### config.mk
export PLATFORM = ihp-sg13g2
export DESIGN_NAME = guess_round_ctrl
export DESIGN_NICKNAME = d
export VERILOG_FILES = /design/src/rtl/guess_pkg.sv /design/src/rtl/guess_secret_gen.sv /design/src/rtl/guess_round_ctrl.sv
export SDC_FILE = /design/constraint.sdc
export NUM_CORES = 1
export LEC_CHECK = 0
export BUFFER_PORTS_ARGS = -buffer_cell sg13g2_buf_2
export CELL_PAD_IN_SITES_DETAIL_PLACEMENT = 2
export CELL_PAD_IN_SITES_GLOBAL_PLACEMENT = 2
export CORE_MARGIN = 25
export CORE_UTILIZATION = 39
export DETAILED_ROUTE_END_ITERATION = 10
export PLACE_DENSITY_LB_ADDON = 0.1
export SYNTH_ARGS = -nofsm -noshare
export SYNTH_HDL_FRONTEND = slang
export SYNTH_SLANG_ARGS = --single-unit
### constraint.sdc
create_clock -name clk -period 2.14 [get_ports clk]
set_input_delay 0.428 -clock clk [delete_from_list [all_inputs] [get_ports clk]]
set_output_delay 0.428 -clock clk [all_outputs]
set_load 0.02 [all_outputs]
### src/rtl/guess_pkg.sv
// rtl/guess_pkg.sv - shared encodings for the guess-number round sequencer
package guess_pkg;

    // Phase codes are also driven out to the display mux, so keep them stable.
    typedef enum logic [2:0] {
        PH_IDLE       = 3'd0,
        PH_GEN        = 3'd1,
        PH_SET_SECRET = 3'd2,
        PH_GUESS      = 3'd3,
        PH_COMPARE    = 3'd4,
        PH_RESULT     = 3'd5,
        PH_DONE       = 3'd6
    } phase_e;

    localparam logic [3:0] KEY_ENTER = 4'hA;
    localparam logic [3:0] KEY_BACK  = 4'hB;
    localparam logic [3:0] KEY_NEW   = 4'hC;
    localparam logic [3:0] BLANK     = 4'hF;
    localparam logic [7:0] LFSR_SEED = 8'hA5;

    function automatic logic is_digit(input logic [3:0] code);
        return code <= 4'd9;
    endfunction

endpackage

### src/rtl/guess_secret_gen.sv
// rtl/guess_secret_gen.sv - LFSR-driven generator of a secret with distinct decimal digits
module guess_secret_gen
    import guess_pkg::*;
#(
    parameter int NUM_DIGITS = 4
) (
    input  logic                    clk,
    input  logic                    rst,
    input  logic                    start,
    output logic                    gen_done,
    output logic [4*NUM_DIGITS-1:0] secret
);

    logic [7:0]              lfsr_q, lfsr_d;
    logic                    busy_q, busy_d;
    logic                    done_q, done_d;
    logic [2:0]              cnt_q, cnt_d;
    logic [15:0]             used_q, used_d;
    logic [4*NUM_DIGITS-1:0] buf_q, buf_d;
    logic [3:0]              nib;

    assign nib      = lfsr_q[3:0];
    assign gen_done = done_q;
    assign secret   = buf_q;

    // LFSR steps every cycle; while busy, accept each fresh decimal nibble into the next slot.
    always_comb begin
        lfsr_d = {lfsr_q[6:0], lfsr_q[7] ^ lfsr_q[5] ^ lfsr_q[4] ^ lfsr_q[3]};
        busy_d = busy_q;
        done_d = 1'b0;
        cnt_d  = cnt_q;
        used_d = used_q;
        buf_d  = buf_q;
        if (start) begin
            // A restart abandons any fill in progress, including one finishing this cycle.
            busy_d = 1'b1;
            cnt_d  = 3'd0;
            used_d = '0;
            buf_d  = '1;
        end else if (busy_q && is_digit(nib) && !used_q[nib]) begin
            used_d[nib] = 1'b1;
            for (int i = 0; i < NUM_DIGITS; i++) begin
                if (3'(i) == cnt_q) buf_d[4*(NUM_DIGITS-1-i) +: 4] = nib;
            end
            cnt_d = cnt_q + 3'd1;
            if (cnt_q == 3'(NUM_DIGITS - 1)) begin
                busy_d = 1'b0;
                done_d = 1'b1;
            end
        end
    end

    // Generator state registers; the LFSR never sees zero because it starts from a nonzero seed.
    always_ff @(posedge clk or negedge rst) begin
        if (!rst) begin
            lfsr_q <= LFSR_SEED;
            busy_q <= 1'b0;
            done_q <= 1'b0;
            cnt_q  <= 3'd0;
            used_q <= '0;
            buf_q  <= '1;
        end else begin
            lfsr_q <= lfsr_d;
            busy_q <= busy_d;
            done_q <= done_d;
            cnt_q  <= cnt_d;
            used_q <= used_d;
            buf_q  <= buf_d;
        end
    end

endmodule

### src/rtl/guess_round_ctrl.sv
// rtl/guess_round_ctrl.sv - round sequencer: key entry, compare, attempt count, win/loss
module guess_round_ctrl
    import guess_pkg::*;
#(
    parameter int NUM_DIGITS    = 4,
    parameter int MAX_TRIES     = 10,
    parameter int REVEAL_CYCLES = 25_000_000
) (
    input  logic                    clk,
    input  logic                    rst,
    input  logic                    key_valid,
    input  logic [3:0]              key_code,
    input  logic                    setter_mode,
    input  logic [2:0]              match_a,
    input  logic [2:0]              match_b,
    output logic [4*NUM_DIGITS-1:0] secret_o,
    output logic [4*NUM_DIGITS-1:0] guess_o,
    output logic [2:0]              entry_cnt,
    output logic [2:0]              phase,
    output logic [2:0]              res_a,
    output logic [2:0]              res_b,
    output logic                    cmp_valid,
    output logic [3:0]              tries,
    output logic                    win,
    output logic                    lose,
    output logic                    err
);

    localparam int BW = 4 * NUM_DIGITS;
    localparam int RW = (REVEAL_CYCLES > 1) ? $clog2(REVEAL_CYCLES) : 1;
    localparam logic [RW-1:0] REVEAL_LAST = RW'(REVEAL_CYCLES - 1);
    localparam logic [2:0]    FULL        = 3'(NUM_DIGITS);
    localparam logic [3:0]    LAST_TRY    = 4'(MAX_TRIES);

    phase_e          state_q, state_d;
    logic [BW-1:0]   secret_q, secret_d;
    logic [BW-1:0]   guess_q, guess_d;
    logic [2:0]      cnt_q, cnt_d;
    logic [2:0]      res_a_q, res_a_d;
    logic [2:0]      res_b_q, res_b_d;
    logic            cmp_valid_q, cmp_valid_d;
    logic [3:0]      tries_q, tries_d;
    logic            win_q, win_d;
    logic            lose_q, lose_d;
    logic            err_q, err_d;
    logic [RW-1:0]   reveal_q, reveal_d;

    logic            key_new;
    logic            dup;
    logic            gen_start;
    logic            gen_done;
    logic [BW-1:0]   gen_secret;

    assign key_new   = key_valid && (key_code == KEY_NEW);
    assign gen_start = key_new && !setter_mode;

    guess_secret_gen #(
        .NUM_DIGITS (NUM_DIGITS)
    ) u_gen (
        .clk      (clk),
        .rst      (rst),
        .start    (gen_start),
        .gen_done (gen_done),
        .secret   (gen_secret)
    );

    // Blank nibbles are 4'hF and can never equal a digit, so scanning the whole buffer is safe.
    always_comb begin
        dup = 1'b0;
        for (int i = 0; i < NUM_DIGITS; i++) begin
            if (guess_q[4*i +: 4] == key_code) dup = 1'b1;
        end
    end

    // Next-state logic: new game overrides everything, otherwise the phase decides.
    always_comb begin
        state_d     = state_q;
        secret_d    = secret_q;
        guess_d     = guess_q;
        cnt_d       = cnt_q;
        res_a_d     = res_a_q;
        res_b_d     = res_b_q;
        cmp_valid_d = 1'b0;
        tries_d     = tries_q;
        win_d       = win_q;
        lose_d      = lose_q;
        err_d       = 1'b0;
        reveal_d    = reveal_q;
        if (key_new) begin
            state_d  = setter_mode ? PH_SET_SECRET : PH_GEN;
            secret_d = '1;
            guess_d  = '1;
            cnt_d    = 3'd0;
            res_a_d  = 3'd0;
            res_b_d  = 3'd0;
            tries_d  = 4'd0;
            win_d    = 1'b0;
            lose_d   = 1'b0;
        end else begin
            unique case (state_q)
                PH_GEN: begin
                    if (gen_done) begin
                        secret_d = gen_secret;
                        state_d  = PH_GUESS;
                    end
                end
                PH_SET_SECRET, PH_GUESS: begin
                    if (key_valid) begin
                        if (is_digit(key_code)) begin
                            if (cnt_q == FULL || dup) begin
                                err_d = 1'b1;
                            end else begin
                                for (int i = 0; i < NUM_DIGITS; i++) begin
                                    if (3'(i) == cnt_q) guess_d[4*(NUM_DIGITS-1-i) +: 4] = key_code;
                                end
                                cnt_d = cnt_q + 3'd1;
                            end
                        end else if (key_code == KEY_BACK) begin
                            if (cnt_q == 3'd0) begin
                                err_d = 1'b1;
                            end else begin
                                for (int i = 0; i < NUM_DIGITS; i++) begin
                                    if (3'(i) + 3'd1 == cnt_q) guess_d[4*(NUM_DIGITS-1-i) +: 4] = BLANK;
                                end
                                cnt_d = cnt_q - 3'd1;
                            end
                        end else if (key_code == KEY_ENTER) begin
                            if (cnt_q != FULL) begin
                                err_d = 1'b1;
                            end else if (state_q == PH_SET_SECRET) begin
                                secret_d = guess_q;
                                guess_d  = '1;
                                cnt_d    = 3'd0;
                                state_d  = PH_GUESS;
                            end else begin
                                state_d = PH_COMPARE;
                            end
                        end
                    end
                end
                PH_COMPARE: begin
                    // Match is combinational on the held buffers, so its result is valid here.
                    res_a_d     = match_a;
                    res_b_d     = match_b;
                    cmp_valid_d = 1'b1;
                    tries_d     = tries_q + 4'd1;
                    if (match_a == FULL) begin
                        win_d   = 1'b1;
                        state_d = PH_DONE;
                    end else if (tries_q + 4'd1 == LAST_TRY) begin
                        lose_d  = 1'b1;
                        state_d = PH_DONE;
                    end else begin
                        reveal_d = '0;
                        state_d  = PH_RESULT;
                    end
                end
                PH_RESULT: begin
                    if (reveal_q == REVEAL_LAST) begin
                        guess_d = '1;
                        cnt_d   = 3'd0;
                        state_d = PH_GUESS;
                    end else begin
                        reveal_d = reveal_q + 1'b1;
                    end
                end
                default: begin
                end
            endcase
        end
    end

    // All round state and the registered outputs, cleared together so reset leaves no residue.
    always_ff @(posedge clk or negedge rst) begin
        if (!rst) begin
            state_q     <= PH_IDLE;
            secret_q    <= '1;
            guess_q     <= '1;
            cnt_q       <= 3'd0;
            res_a_q     <= 3'd0;
            res_b_q     <= 3'd0;
            cmp_valid_q <= 1'b0;
            tries_q     <= 4'd0;
            win_q       <= 1'b0;
            lose_q      <= 1'b0;
            err_q       <= 1'b0;
            reveal_q    <= '0;
        end else begin
            state_q     <= state_d;
            secret_q    <= secret_d;
            guess_q     <= guess_d;
            cnt_q       <= cnt_d;
            res_a_q     <= res_a_d;
            res_b_q     <= res_b_d;
            cmp_valid_q <= cmp_valid_d;
            tries_q     <= tries_d;
            win_q       <= win_d;
            lose_q      <= lose_d;
            err_q       <= err_d;
            reveal_q    <= reveal_d;
        end
    end

    assign secret_o  = secret_q;
    assign guess_o   = guess_q;
    assign entry_cnt = cnt_q;
    assign phase     = state_q;
    assign res_a     = res_a_q;
    assign res_b     = res_b_q;
    assign cmp_valid = cmp_valid_q;
    assign tries     = tries_q;
    assign win       = win_q;
    assign lose      = lose_q;
    assign err       = err_q;

endmodule

==> results of run 1 <==
[synthesized netlist by cell type, types with 2 or more instances]
| cell | n |
|---|---|
| sg13g2_nand3b_1 | 2 |
| sg13g2_and3_1 | 4 |
| sg13g2_nor2_1 | 62 |
| sg13g2_and4_1 | 4 |
| sg13g2_o21ai_1 | 67 |
| sg13g2_buf_1 | 37 |
| sg13g2_nand2b_1 | 9 |
| sg13g2_mux2_1 | 19 |
| sg13g2_and2_1 | 11 |
| sg13g2_inv_1 | 63 |
| sg13g2_nor4_1 | 10 |
| sg13g2_a22oi_1 | 3 |
| sg13g2_mux4_1 | 2 |
| sg13g2_nand3_1 | 27 |
| sg13g2_buf_4 | 6 |
| sg13g2_buf_2 | 9 |
| sg13g2_xor2_1 | 6 |
| sg13g2_a21o_1 | 22 |
| sg13g2_nand2_2 | 2 |
| sg13g2_a221oi_1 | 4 |
| sg13g2_dfrbpq_1 | 116 |
| sg13g2_a21oi_1 | 68 |
| sg13g2_xnor2_1 | 20 |
| sg13g2_buf_8 | 3 |
| sg13g2_nor2b_1 | 10 |
| sg13g2_nor3_1 | 29 |
| sg13g2_nand2_1 | 46 |
| sg13g2_and3_2 | 3 |
| sg13g2_or2_1 | 7 |
| sg13g2_nand4_1 | 18 |
[stage by stage]
stage               instances  setup WS (ns)  utilization (%)
floorplan                 696          0.478                -
global placement          779          0.256             42.0
detailed placement        779          0.158             42.0
CTS                       840          0.185             47.6
global route              840         0.0820             47.6
finish                    840          0.184             47.6
[worst max-delay path, delay by kind of cell, from the launching register on]
family	cells	cell delay, ns
DFF	1	0.22
buffers and inverters	1	0.17
and+or+nand+nor	6	1.35
AOI/OAI and AO/OA	1	0.10
[layout make-up]
class	instances	area, um^2	area share (%)
clock buffer	49	1500	11.3
clock inverter	12	65.3	0.490
inverter	63	343	2.57
multi-input combinational	462	4620	34.6
sequential	116	5680	42.6
timing repair buffer	138	1120	8.43
[kinds of logic (layout without fill, tap and decap cells)]
family                 after synthesis  after routing  share of synthesized area, %
AO/OA/AOI/OAI                      164            164                          14.3
XOR/XNOR                            26             26                          3.38
multiplexers                        21             21                          3.77
buffers and inverters              118            262                          7.63
AND/OR/NAND/NOR                    251            251                          20.0
flip-flops                         116            116                          51.0
[layer usage]
layer   vias to the layer above  track usage, %
Metal1                     2746               -
Metal2                     2508            19.5
Metal3                       66            11.0
Metal4                        2           0.384
Metal5                        -               0
[power by group]
group          switching [W]  internal (W)  total (W)
sequential          0.000337       0.00385    0.00419
combinational        0.00134      0.000906    0.00225
clock               0.000886       0.00223    0.00312
[layout by cell type, fill, tap and decap left out, types with 6 or more instances in the layout]
cell type,netlist,final
sg13g2_nor4_1,10,10
sg13g2_buf_1,37,70
sg13g2_nor2_1,62,62
sg13g2_nand4_1,18,18
sg13g2_buf_16,0,16
sg13g2_nand2b_1,9,9
sg13g2_nand3_1,27,27
sg13g2_xor2_1,6,6
sg13g2_and2_1,11,11
sg13g2_inv_1,63,75
sg13g2_nor2b_1,10,10
sg13g2_o21ai_1,67,67
sg13g2_mux2_1,19,19
sg13g2_nand2_1,46,46
sg13g2_buf_2,9,68
sg13g2_a21o_1,22,22
sg13g2_xnor2_1,20,20
sg13g2_buf_8,3,33
sg13g2_a21oi_1,68,68
sg13g2_nor3_1,29,29
sg13g2_dfrbpq_1,116,116
sg13g2_or2_1,7,7
[final timing paths]
path | cells after the start | end | slack [ns] | startpoint
max | 8 | reveal_q[24] | 0.18 | reveal_q[0]
min | 1 | u_gen.lfsr_q[7] | 0.22 | u_gen.lfsr_q[6]
max reg2reg | 8 | reveal_q[24] | 0.18 | reveal_q[0]
min reg2reg | 1 | u_gen.lfsr_q[7] | 0.22 | u_gen.lfsr_q[6]
max in group asynchronous | 3 | cmp_valid | 1.31 | rst
min in group asynchronous | 1 | u_gen.used_q[4] | 0.28 | rst
[state kept, by name (all words and copies together), names as in the netlist, 3 cells and up]
| name | cells |
|---|---|
| reveal_q | 25 |
| guess_o | 16 |
| secret_o | 16 |
| u_gen.secret | 16 |
| u_gen.used_q | 10 |
| u_gen.lfsr_q | 8 |
| tries | 4 |
| entry_cnt | 3 |
| phase | 3 |
| res_a | 3 |
| res_b | 3 |
| u_gen.cnt_q | 3 |
==> Flow_metrics.wiki, run 1 <==
{| class="wikitable"
! Metric !! Value
|-
| Start-to-end type of the worst setup path || reg -> reg
|-
| Leading register cell type out of synthesis || sg13g2_dfrbpq_1
|-
| Cell type with the highest aggregate area in the netlist || sg13g2_dfrbpq_1
|-
| Wire length on Metal2 || between 10000 and 15000 um
|-
| Syn Inst Count || between 600 and 700
|-
| Via count || about 5300
|-
| Largest vdd supply drop || between 0.005 and 0.006 V
|-
| Pins over their fanout limit || 1
|-
| Tightest Hold Check Type || reg -> reg
|-
| DRC viols || 0
|-
| DRT Pass-1 Iters || 4
|-
| Via count of the first global-routing pass || 5909
|-
| Die X-Extent || ~220 um
|-
| Count of input and output buffers || 65
|-
| Violations in the final reports || fanout limit
|-
| Buffers from clock root to sink, at most || 3
|-
| Max Transition Viols Final || 0
|-
| Metal4 routed WL || roughly 630 um
|-
| Worst path cell trace || and4_1 -> and4_1 -> and3_2 -> and4_1 -> buf_1 -> nand4_1 -> nor3_1 -> a21o_1
|-
| Net count of the finished layout || between 800 and 900
|-
| Most prevalent standard cell on the critical path || sg13g2_and4_1
|-
| Final weighted congestion of routability-driven global placement || ~0.54
|-
| Total wirelength of the detailed-routed design || between 20000 and 30000 um
|-
| Number of resized instances in the post-cts repair step || 0
|-
| Largest net degree at the start of global routing || 17
|-
| Final hold slack || between 0.2 and 0.25 ns
|-
| Leakage power || around 980 nW
|-
| Worst path max stage delay || roughly 0.3 ns
|-
| Share of cells above drive strength 1 || approximately 15%
|-
| Cell at the slowest stage of the critical path || sg13g2_and4_1
|-
| Post-Syn Area per Cell || around 16 um^2
|-
| Run status || finished with violations
|-
| Cell at the root of the clock tree || sg13g2_buf_8
|-
| Wire length of the first global-routing pass || approximately 41000 um
|-
| Unrepaired setup endpoints after global routing || no
|-
| Starting Density || around 40%
|-
| Top sig layer || Metal5
|-
| Later-pin clock latency in the skew report || roughly 0.37 ns
|-
| Setup Fix Bufs, Post-CTS || 0
|-
| H-tree lvl count || 5
|-
| DR iter-0 viols || roughly 280
|-
| Worst Max-Slew Pin Slew || roughly 0.47 ns
|-
| Total GRT Usage || ~7.5%
|-
| Nets in the synthesized netlist || about 700
|-
| Share of the yosys chip area belonging to registers || between 50% and 60%
|-
| Layout-stage area growth over the synthesis result || 19.6%
|-
| Total power divided by cell area || 716 nW/um^2
|-
| Worst slew margin relative to its limit || 81.3%
|-
| Hold violation total from the final report || 0
|-
| Cell Rows || 44
|-
| Antenna diode instance count || 0
|-
| Number of warnings printed during yosys synthesis || 1
|-
| Startpoint Class || flop
|-
| Total setup violations reported at the end of the flow || 0
|-
| Clock tree skew after final layout || just under 0.008 ns
|-
| Total Metal3 wirelength after detailed routing || ~11000 um
|-
| Dominant cells by area after synthesis || sg13g2_dfrbpq_1 51%, sg13g2_a21oi_1 5.5%, sg13g2_o21ai_1 5.4%
|-
| Area share of the leading cell type in the synthesized netlist || between 50% and 60%
|-
| Number of unique standard cell types used by synthesis || 37
|-
| Number of fillers in the final layout || 1791
|-
| Core box area || ~28000 um^2
|-
| Tap cell count || 0
|-
| Final global-route overflow total || 0
|-
| Total clock buffers created by CTS || 49
|-
| Hold buffer count at cts || 0
|-
| Critical path peak fanout || 7
|-
| Number of antenna violations at the first check in global routing || 0
|-
| Reported max-cap violation count || 0
|-
| Number of storage elements in the synthesis netlist || between 100 and 150
|-
| Shortest clock period the worst path allows after layout || between 1.5 and 2 ns
|-
| Design area || about 13000 um^2
|-
| Mapped Area || ~11000 um^2
|-
| Worst-path clk slew || ~0.020 ns
|-
| Boundary Pins || 66
|-
| Wire length per cell || 31.9 um
|-
| Chip Height || 219 um
|-
| Post-DR vias/cell || roughly 6.3
|-
| Total power draw || approximately 0.0096 W
|-
| Number of nets with antenna violations after detailed routing || 0
|-
| Critical path capture point type || flop
|-
| CTS tree || built
|-
| Data required, critical path || approximately 2.4 ns
|-
| Final worst path period share || roughly 90%
|-
| Clock sinks || about 120
|-
| Detailed-placement wirelength estimate || 20500 um
|-
| Cell area after placement || around 12000 um^2
|-
| Data arrival, critical path || between 2 and 2.5 ns
|-
| Setup TNS Final || 0 ns
|-
| Highest Clock Rate || between 500 and 600 MHz
|-
| Total die area || slightly below 50000 um^2
|}
Note: power is estimated with default switching activity, not from simulation.
==> run 2, diff against run 1 <==
--- a/config.mk
+++ b/config.mk
@@ -9,9 +9,11 @@
 export CELL_PAD_IN_SITES_DETAIL_PLACEMENT = 2
 export CELL_PAD_IN_SITES_GLOBAL_PLACEMENT = 2
 export CORE_MARGIN = 25
-export CORE_UTILIZATION = 39
+export CORE_UTILIZATION = 40
 export DETAILED_ROUTE_END_ITERATION = 10
 export PLACE_DENSITY_LB_ADDON = 0.1
+export REMOVE_ABC_BUFFERS = 1
 export SYNTH_ARGS = -nofsm -noshare
 export SYNTH_HDL_FRONTEND = slang
+export SYNTH_HIERARCHICAL = 1
 export SYNTH_SLANG_ARGS = --single-unit
==> run 2 against run 1 <==
Net effect:
- the flow still finishes with violations (fanout limit)
- largest cell class unchanged
- count of clock-buffer cells in the layout unchanged
- setup slack better by 0.086 ns
- global-route usage shrank 0.15 points
- critical path type unchanged
- synthesized area is 5.6% higher
==> Flow_metrics.wiki, run 2 <==
{| class="wikitable"
! Metric !! Value
|-
| Total GRT Usage || 7.34% (was 7.49%)
|-
| Hold buffer count at cts || 0 (unchanged)
|-
| Post-DR vias/cell || 6.26 (was 6.34)
|-
| Hold violation total from the final report || 0 (unchanged)
|-
| Shortest clock period the worst path allows after layout || 1.87 ns (was 1.96 ns)
|-
| Violations in the final reports || fanout limit (unchanged)
|-
| Total die area || 49100 um^2 (was 48000 um^2)
|-
| Buffers from clock root to sink, at most || 3 (unchanged)
|-
| Worst path cell trace || nand4_1 -> nor4_2 -> nand4_1 -> a221oi_1 -> and2_1 -> o21ai_1 -> mux2_1 (was and4_1 -> and4_1 -> and3_2 -> and4_1 -> buf_1 -> nand4_1 -> nor3_1 -> a21o_1)
|-
| Metal4 routed WL || 206 um (was 629 um)
|-
| Number of unique standard cell types used by synthesis || 38 (was 37)
|-
| Wire length on Metal2 || 15100 um (was 14900 um)
|-
| Total power divided by cell area || 713 nW/um^2 (was 716 nW/um^2)
|-
| Unrepaired setup endpoints after global routing || no (unchanged)
|-
| Mapped Area || 11800 um^2 (was 11200 um^2)
|-
| Clock sinks || 116 (unchanged)
|-
| Number of fillers in the final layout || 1866 (was 1791)
|-
| Share of cells above drive strength 1 || 15.1% (about the same)
|-
| Wire length per cell || 30.3 um (was 31.9 um)
|-
| Leakage power || 1020 nW (was 982 nW)
|-
| Via count of the first global-routing pass || 6015 (was 5909)
|-
| Total wirelength of the detailed-routed design || 26600 um (was 26800 um)
|-
| Highest-count cells in the layout ignoring fill and taps || 116 x sg13g2_dfrbpq_1, 89 x sg13g2_nor2_1, 86 x sg13g2_inv_1, 72 x sg13g2_a21oi_1, 70 x sg13g2_buf_1 (was 116 x sg13g2_dfrbpq_1, 75 x sg13g2_inv_1, 70 x sg13g2_buf_1, 68 x sg13g2_a21oi_1, 68 x sg13g2_buf_2)
|-
| Worst slew margin relative to its limit || 83.4% (was 81.3%)
|-
| Post-Syn Area per Cell || 16.2 um^2 (was 16.0 um^2)
|-
| Number of nets with antenna violations after detailed routing || 0 (unchanged)
|-
| Critical path capture point type || flop (unchanged)
|-
| Leading register cell type out of synthesis || sg13g2_dfrbpq_1 (unchanged)
|-
| Clock tree skew after final layout || 0.0247 ns (was 0.00781 ns)
|-
| Number of resized instances in the post-cts repair step || 0 (unchanged)
|-
| Post-Place Setup Slack || 0.200 ns (was 0.158 ns)
|-
| Most prevalent standard cell on the critical path || sg13g2_nand4_1 (was sg13g2_and4_1)
|-
| Dominant cells by area after synthesis || sg13g2_dfrbpq_1 48%, sg13g2_mux2_1 6.0%, sg13g2_a21oi_1 5.5% (was sg13g2_dfrbpq_1 51%, sg13g2_a21oi_1 5.5%, sg13g2_o21ai_1 5.4%)
|-
| Cell at the slowest stage of the critical path || sg13g2_dfrbpq_1 (was sg13g2_and4_1)
|-
| Data arrival, critical path || 2.11 ns (was 2.21 ns)
|-
| Later-pin clock latency in the skew report || 0.38 ns (was 0.37 ns)
|-
| Area share of the leading cell type in the synthesized netlist || 48.3% (was 51.0%)
|-
| Max Transition Viols Final || 0 (unchanged)
|-
| Net switching fraction of the power || 27.3% (was 26.9%)
|-
| Pins over their fanout limit || 1 (unchanged)
|-
| Cell at the root of the clock tree || sg13g2_buf_8 (unchanged)
|-
| Clk network pwr share || 31.7% (was 32.6%)
|-
| Run status || finished with violations (unchanged)
|-
| CTS tree || built (unchanged)
|-
| Layout-stage area growth over the synthesis result || 17.3% (was 19.6%)
|-
| Count of input and output buffers || 65 (unchanged)
|-
| Final worst path period share || 87.4% (was 91.4%)
|-
| Startpoint Class || flop (unchanged)
|-
| Total power draw || 0.00985 W (was 0.00955 W)
|-
| Largest net degree at the start of global routing || 17 (unchanged)
|-
| Highest Clock Rate || 535 MHz (was 511 MHz)
|-
| Net count of the finished layout || 880 (was 844)
|-
| Chip Height || 222 um (was 219 um)
|-
| Largest vdd supply drop || 0.00657 V (was 0.00558 V)
|-
| DRT Pass-1 Iters || 4 (unchanged)
|-
| Cell Rows || 45 (was 44)
|-
| Cell types with the highest counts after synthesis || 116 x sg13g2_dfrbpq_1, 89 x sg13g2_nor2_1, 74 x sg13g2_inv_1, 72 x sg13g2_a21oi_1, 55 x sg13g2_o21ai_1 (was 116 x sg13g2_dfrbpq_1, 68 x sg13g2_a21oi_1, 67 x sg13g2_o21ai_1, 63 x sg13g2_inv_1, 62 x sg13g2_nor2_1)
|-
| Net switching power || 0.00268 W (was 0.00257 W)
|-
| Boundary Pins || 66 (unchanged)
|-
| Critical path peak fanout || 7 (unchanged)
|-
| DR iter-0 viols || 237 (was 278)
|-
| Number of storage elements in the synthesis netlist || 116 (unchanged)
|-
| Via count || 5488 (was 5322)
|-
| Worst path max stage delay || 0.25 ns (was 0.30 ns)
|-
| Core box area || 29100 um^2 (was 28000 um^2)
|-
| Total clock buffers created by CTS || 49 (unchanged)
|-
| Data required, critical path || 2.38 ns (was 2.39 ns)
|-
| Power share of the sequential group || 42.6% (was 43.8%)
|-
| Antenna diode instance count || 0 (unchanged)
|-
| Detailed-placement wirelength estimate || 20200 um (was 20500 um)
|-
| Share of the yosys chip area belonging to registers || 48.3% (was 51.0%)
|-
| Most repeated cell in the gate-level netlist after synthesis || sg13g2_dfrbpq_1 (unchanged)
|-
| Number of warnings printed during yosys synthesis || 4 (was 1)
|-
| Proportion of power drawn by combinational gates || 25.7% (was 23.6%)
|-
| Worst-path clk slew || 0.02 ns (about the same)
|-
| Number of antenna violations at the first check in global routing || 0 (unchanged)
|-
| Total setup violations reported at the end of the flow || 0 (unchanged)
|-
| Most frequent standard cell in the layout excluding fill and tap cells || sg13g2_dfrbpq_1 (unchanged)
|-
| Setup Fix Bufs, Post-CTS || 0 (unchanged)
|-
| Tap cell count || 0 (unchanged)
|-
| H-tree lvl count || 5 (unchanged)
|-
| Fin worst setup slack || 0.269 ns (was 0.184 ns)
|-
| DRC viols || 0 (unchanged)
|-
| Tightest Hold Check Type || in -> reg (was reg -> reg)
|-
| Internal power component || 0.00716 W (was 0.00698 W)
|-
| Total Metal3 wirelength after detailed routing || 11200 um (about the same)
|-
| Reported max-cap violation count || 0 (unchanged)
|-
| Most flops, register || reveal_q (unchanged)
|-
| Wire length of the first global-routing pass || 41600 um (was 41300 um)
|-
| Final global-route overflow total || 0 (unchanged)
|-
| Starting Density || 40.5% (was 39.8%)
|-
| Final weighted congestion of routability-driven global placement || 0.538 (was 0.535)
|-
| Start-to-end type of the worst setup path || reg -> reg (unchanged)
|-
| Flip-flop count of the largest register after layout || 25 (unchanged)
|-
| Setup TNS Final || 0 ns (unchanged)
|-
| Worst Max-Slew Pin Slew || 0.416 ns (was 0.469 ns)
|-
| Syn Inst Count || 729 (was 696)
|-
| Cell type with the highest aggregate area in the netlist || sg13g2_dfrbpq_1 (unchanged)
|-
| Die X-Extent || 222 um (was 219 um)
|}
==> run 2: cell types whose count changed after synthesis, moves of 4 or more <==
cell             delta
sg13g2_nor2b_1      -6
sg13g2_nor3_1      -11
sg13g2_xnor2_1     -14
sg13g2_buf_1       -14
sg13g2_a22oi_1      +4
sg13g2_nand3b_1     +6
sg13g2_o21ai_1     -12
sg13g2_a21oi_1      +4
sg13g2_nor2_1      +27
sg13g2_inv_1       +11
sg13g2_nor4_1       -8
sg13g2_mux2_1      +20
sg13g2_xor2_1      +14
sg13g2_buf_8        +8
==> run 2: layout make-up <==
cell class / count / area, um^2 / share of cell area (%)
Sequential cell: 116 / 5680 / 41.2
Inverter: 75 / 410 / 2.97
Clock inverter: 12 / 65.3 / 0.473
Multi-Input combinational cell: 485 / 4980 / 36.1
Timing Repair Buffer: 139 / 1160 / 8.42
Clock buffer: 49 / 1500 / 10.9
==> run 2: worst max-delay path, delay by kind of cell, from the launching register on <==
kind	cells	cell delay, ns
AND/OR/NAND/NOR	4	0.85
AO/OA/AOI/OAI	2	0.45
multiplexers	1	0.19
flip-flops	1	0.25
==> run 2: path summary, 6_finish.rpt <==
path / startpoint / endpoint / slack, ns / cells after the start
min reg2reg: u_gen/lfsr_q[6] / u_gen/lfsr_q[7] / 0.22 / 1
max reg2reg: reveal_q[12] / guess_o[13] / 0.27 / 7
min: match_b[2] / res_b[2] / 0.22 / 3
max: reveal_q[12] / guess_o[13] / 0.27 / 7
min in group asynchronous: rst / secret_o[7] / 0.45 / 2
max in group asynchronous: rst / guess_o[14] / 1.21 / 4
==> run 2: cells by family (layout without fill, tap and decap cells) <==
kind of cell	after synthesis	in the layout	share of synthesized area [%]
compound gates	158	158	13.1
flops	116	116	48.3
buf+inv	128	275	9.41
simple gates	260	260	19.5
xor+xnor	26	26	3.21
mux	41	41	6.50
==> run 2: through the flow <==
| stage | cells | cell area (um^2) | util [%] | hold WS, ns |
|---|---|---|---|---|
| finish | 876 | 13800 | 47.5 | 0.219 |
| global route | 876 | 13800 | 47.5 | 0.171 |
| CTS | 876 | 13800 | 47.5 | 0.210 |
| detailed placement | 815 | 12200 | 42.1 | 0.217 |
| global placement | 815 | 12200 | 42.1 | 0.219 |
| floorplan | 676 | 11100 | - | 0.212 |
==> run 2: power by group through the flow <==
| stage | logic [W] | clock network (W) | registers (W) |
|---|---|---|---|
| 4_1_cts | 0.00258 | 0.00315 | 0.00421 |
| 5_1_grt | 0.00280 | 0.00328 | 0.00426 |
| 3_3_place_gp | 0.00247 | 0 | 0.00420 |
| 3_5_place_dp | 0.00256 | 0 | 0.00421 |
| 6_report | 0.00253 | 0.00312 | 0.00419 |
| 2_1_floorplan | 0.00155 | 0 | 0.00420 |
==> run 2: metal layers <==
metal / vias up / GRT usage, % / share of wire, %
Metal1: 2832 / - / -
Metal5: - / 0 / 0.015
Metal3: 48 / 10.9 / 42
Metal4: 2 / 0 / 0.78
Metal2: 2606 / 19.3 / 57
==> run 3, diff against run 2 <==
--- a/config.mk
+++ b/config.mk
@@ -11,6 +11,7 @@
 export CORE_MARGIN = 25
 export CORE_UTILIZATION = 40
 export DETAILED_ROUTE_END_ITERATION = 10
+export MAX_ROUTING_LAYER = Metal4
 export PLACE_DENSITY_LB_ADDON = 0.1
 export REMOVE_ABC_BUFFERS = 1
 export SYNTH_ARGS = -nofsm -noshare
==> run 3 against run 2 <==
Net effect:
- combinational power about the same
- clock skew down 0.0043 ns
- power down 0.15%
- register-to-register slack better by 0.02 ns
- critical path type unchanged
- die area unchanged
- final cell count unchanged
- first-iteration DRC count up 11%
- the run still ends with fanout limit unresolved
- sequential power about the same
- highest routed layer is now Metal4
- critical endpoint unchanged
==> Flow_metrics.wiki, run 3 (same netlist as run 2, synthesis figures left out) <==
{| class="wikitable"
! Metric !! Value
|-
| Most frequent standard cell in the layout excluding fill and tap cells || sg13g2_dfrbpq_1 (unchanged)
|-
| Number of resized instances in the post-cts repair step || 0 (unchanged)
|-
| Most flops, register || reveal_q (unchanged)
|-
| Run status || finished with violations (unchanged)
|-
| Via count of the first global-routing pass || 6046 (was 6015)
|-
| Die X-Extent || 222 um (unchanged)
|-
| Worst-path clk slew || 0.02 ns (about the same)
|-
| Tap cell count || 0 (unchanged)
|-
| Final worst path period share || 86.7% (was 87.4%)
|-
| Depth of the worst register-to-register path || 7 (unchanged)
|-
| Max Transition Viols Final || 0 (unchanged)
|-
| Cell at the root of the clock tree || sg13g2_buf_8 (unchanged)
|-
| Placed instance count || 815 (unchanged)
|-
| Reported max-cap violation count || 0 (unchanged)
|-
| Number of antenna violations at the first check in global routing || 0 (unchanged)
|-
| Buffers from clock root to sink, at most || 3 (unchanged)
|-
| Worst Max-Slew Pin Slew || 0.417 ns (was 0.416 ns)
|-
| Total setup violations reported at the end of the flow || 0 (unchanged)
|-
| R2R Setup Slk || 0.28 ns (was 0.27 ns)
|-
| Clock sinks || 116 (unchanged)
|-
| Cell at the slowest stage of the critical path || sg13g2_dfrbpq_1 (unchanged)
|-
| Count of input and output buffers || 65 (unchanged)
|-
| CTS tree || built (unchanged)
|-
| Final hold slack || 0.223 ns (was 0.219 ns)
|-
| Tightest Hold Check Type || in -> reg (unchanged)
|-
| Highest Clock Rate || 539 MHz (was 535 MHz)
|-
| Pins over their fanout limit || 1 (unchanged)
|-
| Number of fillers in the final layout || 1866 (unchanged)
|-
| Total wirelength of the detailed-routed design || 26500 um (was 26600 um)
|-
| Total power divided by cell area || 712 nW/um^2 (was 713 nW/um^2)
|-
| DR iter-0 viols || 263 (was 237)
|-
| Cell Rows || 45 (unchanged)
|-
| Hold path depth || 3 (unchanged)
|-
| Number of nets with antenna violations after detailed routing || 0 (unchanged)
|-
| Footprint of the flip-flops and latches || 5680 um^2 (unchanged)
|-
| Startpoint Class || flop (unchanged)
|-
| Total GRT Usage || 10.2% (was 7.34%)
|-
| Post-DR vias/cell || 6.25 (was 6.26)
|-
| Top sig layer || Metal4 (was Metal5)
|-
| Violations in the final reports || fanout limit (unchanged)
|-
| Hold violation total from the final report || 0 (unchanged)
|-
| Start-to-end type of the worst setup path || reg -> reg (unchanged)
|-
| Worst path cell trace || nand4_1 -> nor4_2 -> nand4_1 -> a221oi_1 -> and2_1 -> o21ai_1 -> mux2_1 (unchanged)
|-
| H-tree lvl count || 5 (unchanged)
|-
| Capture endpoint of the worst hold path || res_b[2] (unchanged)
|-
| Total Metal3 wirelength after detailed routing || 11200 um (about the same)
|-
| Boundary Pins || 66 (unchanged)
|-
| Data arrival, critical path || 2.10 ns (was 2.11 ns)
|-
| Layout-stage area growth over the synthesis result || 17.3% (unchanged)
|-
| Chip Height || 222 um (unchanged)
|-
| Wire length of the first global-routing pass || 41800 um (was 41600 um)
|-
| Largest vdd supply drop || 0.00664 V (was 0.00657 V)
|-
| Worst path max stage delay || 0.25 ns (about the same)
|-
| Layout Cells excl Fill || 876 (unchanged)
|-
| Setup Fix Bufs, Post-CTS || 0 (unchanged)
|-
| Antenna diode instance count || 0 (unchanged)
|-
| Net count of the finished layout || 880 (unchanged)
|-
| Critical path peak fanout || 7 (unchanged)
|-
| Highest-count cells in the layout ignoring fill and taps || 116 x sg13g2_dfrbpq_1, 89 x sg13g2_nor2_1, 86 x sg13g2_inv_1, 72 x sg13g2_a21oi_1, 70 x sg13g2_buf_1 (unchanged)
|-
| Worst reg2reg path startpoint || reveal_q[12] (unchanged)
|-
| Hold buffer count at cts || 0 (unchanged)
|-
| Share of cells above drive strength 1 || 15.1% (unchanged)
|-
| DRT Pass-1 Iters || 4 (unchanged)
|-
| Later-pin clock latency in the skew report || 0.38 ns (about the same)
|-
| Total clock buffers created by CTS || 49 (unchanged)
|-
| Final weighted congestion of routability-driven global placement || 0.669 (was 0.538)
|-
| Final global-route overflow total || 0 (unchanged)
|-
| Worst slew margin relative to its limit || 83.4% (about the same)
|-
| Starting Density || 40.5% (unchanged)
|-
| Cell family with the largest share of critical-path delay || simple AND/OR/NAND/NOR gates (unchanged)
|-
| Critical path capture point type || flop (unchanged)
|-
| Flip-flop count of the largest register after layout || 25 (unchanged)
|-
| Wire length on Metal2 || 14900 um (was 15100 um)
|-
| Setup TNS Final || 0 ns (unchanged)
|-
| Detailed-placement wirelength estimate || 20200 um (unchanged)
|-
| Metal4 routed WL || 379 um (was 206 um)
|-
| Most prevalent standard cell on the critical path || sg13g2_nand4_1 (unchanged)
|-
| Data required, critical path || 2.38 ns (about the same)
|-
| Worst path buffer plus inverter count || 0 (unchanged)
|-
| Unrepaired setup endpoints after global routing || no (unchanged)
|-
| Leakage power || 1020 nW (unchanged)
|-
| Worst hold path startpoint || match_b[2] (unchanged)
|-
| Via count || 5471 (was 5488)
|-
| Total die area || 49100 um^2 (unchanged)
|-
| Shortest clock period the worst path allows after layout || 1.86 ns (was 1.87 ns)
|-
| Largest net degree at the start of global routing || 17 (unchanged)
|-
| Clock tree skew after final layout || 0.0203 ns (was 0.0247 ns)
|-
| Wire length per cell || 30.2 um (was 30.3 um)
|-
| DRC viols || 0 (unchanged)
|-
| Core box area || 29100 um^2 (unchanged)
|-
| Area of the multi-input gates || 4980 um^2 (unchanged)
|-
| R2r endpoint || guess_o[13] (unchanged)
|}
[run 3: cell counts in the layout (fill, tap and decap cells not counted)]
Identical to the previous run, type by type.
[run 3: area by class of cell]
type / instances / area share (%)
clock inverters: 12 / 0.473
repair buffers: 139 / 8.42
clock buffers: 49 / 10.9
inverters: 75 / 2.97
flip-flops and latches: 116 / 41.2
multi-input cells: 485 / 36.1
[run 3: metal layers]
layer   global-route usage, %  vias up
Metal1                      -     2830
Metal2                   19.4     2597
Metal3                   10.9       44
Metal4                      0        0
Metal5                      -        -
[run 3: how the worst max path moves through the flow]
stage | startpoint | end | slack [ns] | cells after the start
after floorplan | phase[1] | guess_o[14] | 0.07 | 7
after global placement | key_code[3] | guess_o[2] | 0.30 | 9
after detailed placement | key_code[3] | guess_o[0] | 0.20 | 9
after CTS | reveal_q[12] | guess_o[13] | 0.26 | 7
after global routing | reveal_q[12] | guess_o[14] | 0.11 | 7
final | reveal_q[12] | guess_o[13] | 0.28 | 7
[run 3: worst reg2reg max path, stage by stage, from the launching register on]
cell             delay [ns]
sg13g2_dfrbpq_1        0.25
sg13g2_nand4_1         0.23
sg13g2_nor4_2          0.16
sg13g2_nand4_1         0.24
sg13g2_a221oi_1        0.23
sg13g2_and2_1          0.21
sg13g2_o21ai_1         0.21
sg13g2_mux2_1          0.19
[run 3: metrics by stage]
| stage | power (W) | area (um^2) | util, % | worst slack [ns] |
|---|---|---|---|---|
| 2_1_floorplan | 0.00575 | 11100 | - | 0.0662 |
| 3_3_place_gp | 0.00667 | 12200 | 42.1 | 0.300 |
| 3_5_place_dp | 0.00677 | 12200 | 42.1 | 0.200 |
| 4_1_cts | 0.00994 | 13800 | 47.5 | 0.265 |
| 5_1_grt | 0.0103 | 13800 | 47.5 | 0.108 |
| 6_report | 0.00983 | 13800 | 47.5 | 0.284 |
[run 3: report_power, final]
part	switching, W	internal (W)	total, W
combinational	0.00143	0.00110	0.00252
clock	0.000885	0.00223	0.00312
sequential	0.000357	0.00383	0.00419
